$ cat config.mk
export PLATFORM = asap7
export DESIGN_NAME = param_2to1_stream_arbiter
export DESIGN_NICKNAME = d
export VERILOG_FILES = /design/src/rtl/param_2to1_stream_arbiter.sv
export SDC_FILE = /design/constraint.sdc
export NUM_CORES = 1
export LEC_CHECK = 0
export ABC_AREA = 0
export BUFFER_PORTS_ARGS = -buffer_cell BUFx4_ASAP7_75t_R
export CAP_MARGIN = 20
export CORE_MARGIN = 1
export CORE_UTILIZATION = 33
export CORNER = WC
export DETAILED_ROUTE_END_ITERATION = 8
export PLACE_DENSITY = 0.58
export SLEW_MARGIN = 20
export SYNTH_ARGS = -nofsm -noshare
export SYNTH_HDL_FRONTEND = slang
export SYNTH_SLANG_ARGS = --single-unit
$ cat constraint.sdc
# times in ps, capacitances in fF
create_clock -name clk -period 662 [get_ports clk]
set_input_delay 132.4 -clock clk [delete_from_list [all_inputs] [get_ports clk]]
set_output_delay 132.4 -clock clk [all_outputs]
set_load 5 [all_outputs]
$ cat src/rtl/param_2to1_stream_arbiter.sv
// Purpose: round-robin 2-to-1 valid/ready stream arbiter with burst locking and a
//          single registered output stage; a locked burst is never interleaved.
// Latency: one cycle from an accepted input beat to out_*.
// Backpressure: in*_rdy is combinational from out_rdy; the output stage refills in
//          the same cycle it drains, and holds out_* stable while out_val && !out_rdy.
// Ports:
//   clk, reset            clock (rising edge) and asynchronous active-low reset
//   in0_val/rdy/msg/last  requester 0 stream
//   in1_val/rdy/msg/last  requester 1 stream
//   out_val/rdy/msg/last  registered output stream
//   out_src               requester index that produced the current output beat
module param_2to1_stream_arbiter #(
   parameter int nbits = 8
) (
   input  logic             clk,
   input  logic             reset,
   input  logic             in0_val,
   output logic             in0_rdy,
   input  logic [nbits-1:0] in0_msg,
   input  logic             in0_last,
   input  logic             in1_val,
   output logic             in1_rdy,
   input  logic [nbits-1:0] in1_msg,
   input  logic             in1_last,
   output logic             out_val,
   input  logic             out_rdy,
   output logic [nbits-1:0] out_msg,
   output logic             out_last,
   output logic             out_src
);

   typedef enum logic [1:0] {
      IDLE  = 2'd0,
      LOCK0 = 2'd1,
      LOCK1 = 2'd2
   } state_t;

   state_t state, state_nxt;
   logic   prio, prio_nxt;

   logic             enq_ok;
   logic             grant_vld;
   logic             grant_idx;
   logic             xfer;
   logic [nbits-1:0] sel_msg;
   logic             sel_last;

   // Output register may be overwritten when empty or when it drains this cycle.
   assign enq_ok = !out_val || out_rdy;

   // Grant: an open burst owns the mux outright; otherwise round-robin on ties.
   always_comb begin
      grant_vld = 1'b0;
      grant_idx = 1'b0;
      case (state)
         IDLE: begin
            if (in0_val && in1_val) begin
               grant_vld = 1'b1;
               grant_idx = prio;
            end else if (in0_val) begin
               grant_vld = 1'b1;
               grant_idx = 1'b0;
            end else if (in1_val) begin
               grant_vld = 1'b1;
               grant_idx = 1'b1;
            end
         end
         LOCK0: begin
            grant_vld = 1'b1;
            grant_idx = 1'b0;
         end
         LOCK1: begin
            grant_vld = 1'b1;
            grant_idx = 1'b1;
         end
         default: begin
            grant_vld = 1'b0;
            grant_idx = 1'b0;
         end
      endcase
   end

   assign in0_rdy = reset && enq_ok && grant_vld && (grant_idx == 1'b0);
   assign in1_rdy = reset && enq_ok && grant_vld && (grant_idx == 1'b1);

   assign xfer     = (in0_val && in0_rdy) || (in1_val && in1_rdy);
   assign sel_msg  = grant_idx ? in1_msg  : in0_msg;
   assign sel_last = grant_idx ? in1_last : in0_last;

   // Next state: the last beat closes the burst and hands priority to the other side.
   always_comb begin
      state_nxt = state;
      prio_nxt  = prio;
      if (xfer) begin
         if (sel_last) begin
            state_nxt = IDLE;
            prio_nxt  = !grant_idx;
         end else begin
            state_nxt = grant_idx ? LOCK1 : LOCK0;
         end
      end
   end

   always_ff @(posedge clk or negedge reset) begin
      if (!reset) begin
         state <= IDLE;
         prio  <= 1'b0;
      end else begin
         state <= state_nxt;
         prio  <= prio_nxt;
      end
   end

   always_ff @(posedge clk or negedge reset) begin
      if (!reset) begin
         out_val  <= 1'b0;
         out_msg  <= '0;
         out_last <= 1'b0;
         out_src  <= 1'b0;
      end else if (enq_ok) begin
         out_val <= xfer;
         if (xfer) begin
            out_msg  <= sel_msg;
            out_last <= sel_last;
            out_src  <= grant_idx;
         end
      end
   end

endmodule

==> results_dict.tcl <==
set metrics [dict create \
    outcome "completed" \
    start_util_pct 34.23 \
    hold_ws_ps 72.04 \
    ys_seq_area_share_pct 42.77 \
    fp.dieW_um 8.131 \
    avgSynthCellArea_sq_um 0.1477 \
    finalCriticalPeriod_ps 559.5 \
    finalHoldViolations 0 \
    drt_iter0_markers 1 \
    cts_root_buffer "BUFx2" \
    ys_types 23 \
    synthCells 84 \
    synth_ff_type "DFFASRHQNx1" \
    final_antenna_net_count 0 \
    htreeDepth 1 \
    final_cell_area_sq_um 17.57 \
    cts.clk_slew.worst_paths_ps 39 \
    synth_commonest_cells "INVx1 (15), DFFASRHQNx1 (14), AO21x1 (10), OA22x2 (10), AND2x2 (9)" \
    critical_path_class "register to primary output" \
    grt_max_degree 17 \
    maxSlewHeadroom_pct 57.06 \
    drive_above_1_share_pct 49.24 \
    skew_ps 4.477 \
    fmax_ghz 1.787 \
    slew_violations 0 \
    grt.overflow.total 0 \
    leakagePower_nw 224.8 \
    antennaDiodeCount 0 \
    critical_path_required_ps 530 \
    syn_area_sq_um 12.41 \
    ys_top_cells_by_area "DFFASRHQNx1 (43%), OA22x2 (12%), AO21x1 (7.1%)" \
    grt_pass1_wl_um 426 \
    worstPathMaxFanout 13 \
    rr_startpoint "state[1]" \
    tightest_slew_ps 137.4 \
    fin_tns_setup_ps 0 \
    wl_m2_um 102 \
    wl_m3_um 117 \
    layout.nets 156 \
    dieArea_sq_um 66.11 \
    area_growth_pct 41.59 \
    fin_crit_sh_pct 84.51 \
    hold_path_class "input pin to asynchronous set/reset pin" \
    placement.io_buffers 35 \
    vias_per_cell 5.540 \
    cts_resized 0 \
    synth.most_common_cell "INVx1" \
    pin_count 36 \
    maxCapViolCount 0 \
    clock_path_buffers 2 \
    start_kind "register" \
    dr_wl_m4_um 15 \
    fp-row-count 22 \
    cts_tree "done" \
    synth_top_area_cell "DFFASRHQNx1" \
    post-route-drc-count 0 \
    clk_latency_ps 62 \
    place_area_sq_um 17.18 \
    die_h_um 8.131 \
    end_kind "primary output" \
    ys_ff_latch 14 \
    grt_setup_unrepaired "no" \
    cts_buffers 3 \
    synthArstFlopShare_pct 100.0 \
    post_drt_wl_per_cell_um 1.472 \
    r2r-end "state[0]" \
    irDropWorstVdd_uv 522.4 \
    grt_pass1_vias 971 \
    rrSetupSlack_ps 280 \
    dr.pass1.iters 2 \
    postCtsSetupRepairBufs 0 \
    dp_hpwl_um 200.1 \
    fill_cells 206 \
    synth_top_area_share_pct 42.77 \
    dr_total_vias 975 \
    fp.coreArea_sq_um 36.25 \
    hold_buffers 0 \
    powerDensity_nw_per_um2 1776 \
    setup_viol 0 \
    r2r_cells 5 \
    cts.sinks 14 \
    grt_use_total_pct 5.090 \
    power.total_mw 0.03120 \
    wl_um 259 \
    ys_warn_count 1 \
    cp.arrival_ps 427 \
    globalplace.congestion 0.4784 \
]
cell usage in the layout, fill, tap and decap left out, drive strengths merged, types with 2 or more instances in the layout:
| cell type | Yosys | layout |
|---|---|---|
| OAI21 | 2 | 2 |
| AO21 | 10 | 10 |
| NAND2 | 2 | 2 |
| OA22 | 10 | 10 |
| TIEHI | 1 | 14 |
| AND3 | 3 | 3 |
| INV | 15 | 15 |
| AND2 | 10 | 10 |
| BUF | 5 | 40 |
| DFFASRHQN | 14 | 14 |
| OA21 | 2 | 2 |
kinds of logic after synthesis:
logic type	after synthesis	synth area share [%]
other	1	0.3525
DFF	14	42.77
buffers and inverters	20	11.16
AOI/OAI and AO/OA	32	33.02
and+or+nand+nor	17	12.69
how the worst max path moves through the flow:
stage / to / cells after the start / from / slack (ps)
after floorplan: in0_rdy / 4 / in0_val / 212
after global placement: in0_rdy / 5 / in0_val / 154
after detailed placement: in0_rdy / 5 / in0_val / 152
after CTS: in0_rdy / 4 / state[1] / 103
after global routing: in0_rdy / 4 / state[1] / 91
final: in0_rdy / 4 / state[1] / 103
report_power, final:
group          total (mW)  internal, mW  leakage, nW          switching [mW]
sequential         0.0123        0.0122         30.3  0.00000000000000000447
clock              0.0138       0.00758         6.13                 0.00620
combinational     0.00514       0.00310          188                 0.00185
sequential cells by signal, indices dropped and copies added, names as in the netlist:
name and cells:
out_last 1, out_msg 8, state 2, out_src 1, prio 1, out_val 1
area by class of cell:
cell class / count / area [sq um] / share of cell area (%)
clock buffers: 4 / 0.3937 / 2.241
inverters: 15 / 0.6561 / 3.734
multi-input cells: 49 / 5.672 / 32.28
flip-flops and latches: 14 / 5.307 / 30.21
well taps: 44 / 1.283 / 7.303
tie cells: 14 / 0.6124 / 3.485
repair buffers: 36 / 3.645 / 20.75
critical path, stage by stage, from the launching register on:
cell	delay, ps
DFFASRHQNx1	133
AND3x2	64
AO211x2	68
AND3x1	52
BUFx4	44
per-stage QoR:
step,setup slack (ps),std cells,util (%)
global route,90.54,176,48.47
finish,102.5,176,48.47
floorplan,212.5,97,-
detailed placement,152.1,172,47.39
CTS,103.0,176,48.47
global placement,154.0,172,47.39
metal layers:
metal | up-vias | track usage, % | share of wire [%]
M1 | 369 | - | -
M2 | 523 | 10.74 | 39
M3 | 57 | 9.544 | 45
M4 | 26 | 1.248 | 5.8
M5 | 0 | 3.604 | 9.3
M6 | 0 | 0 | 0
M7 | - | 0 | 0
Note: power is estimated with default switching activity, not from simulation.
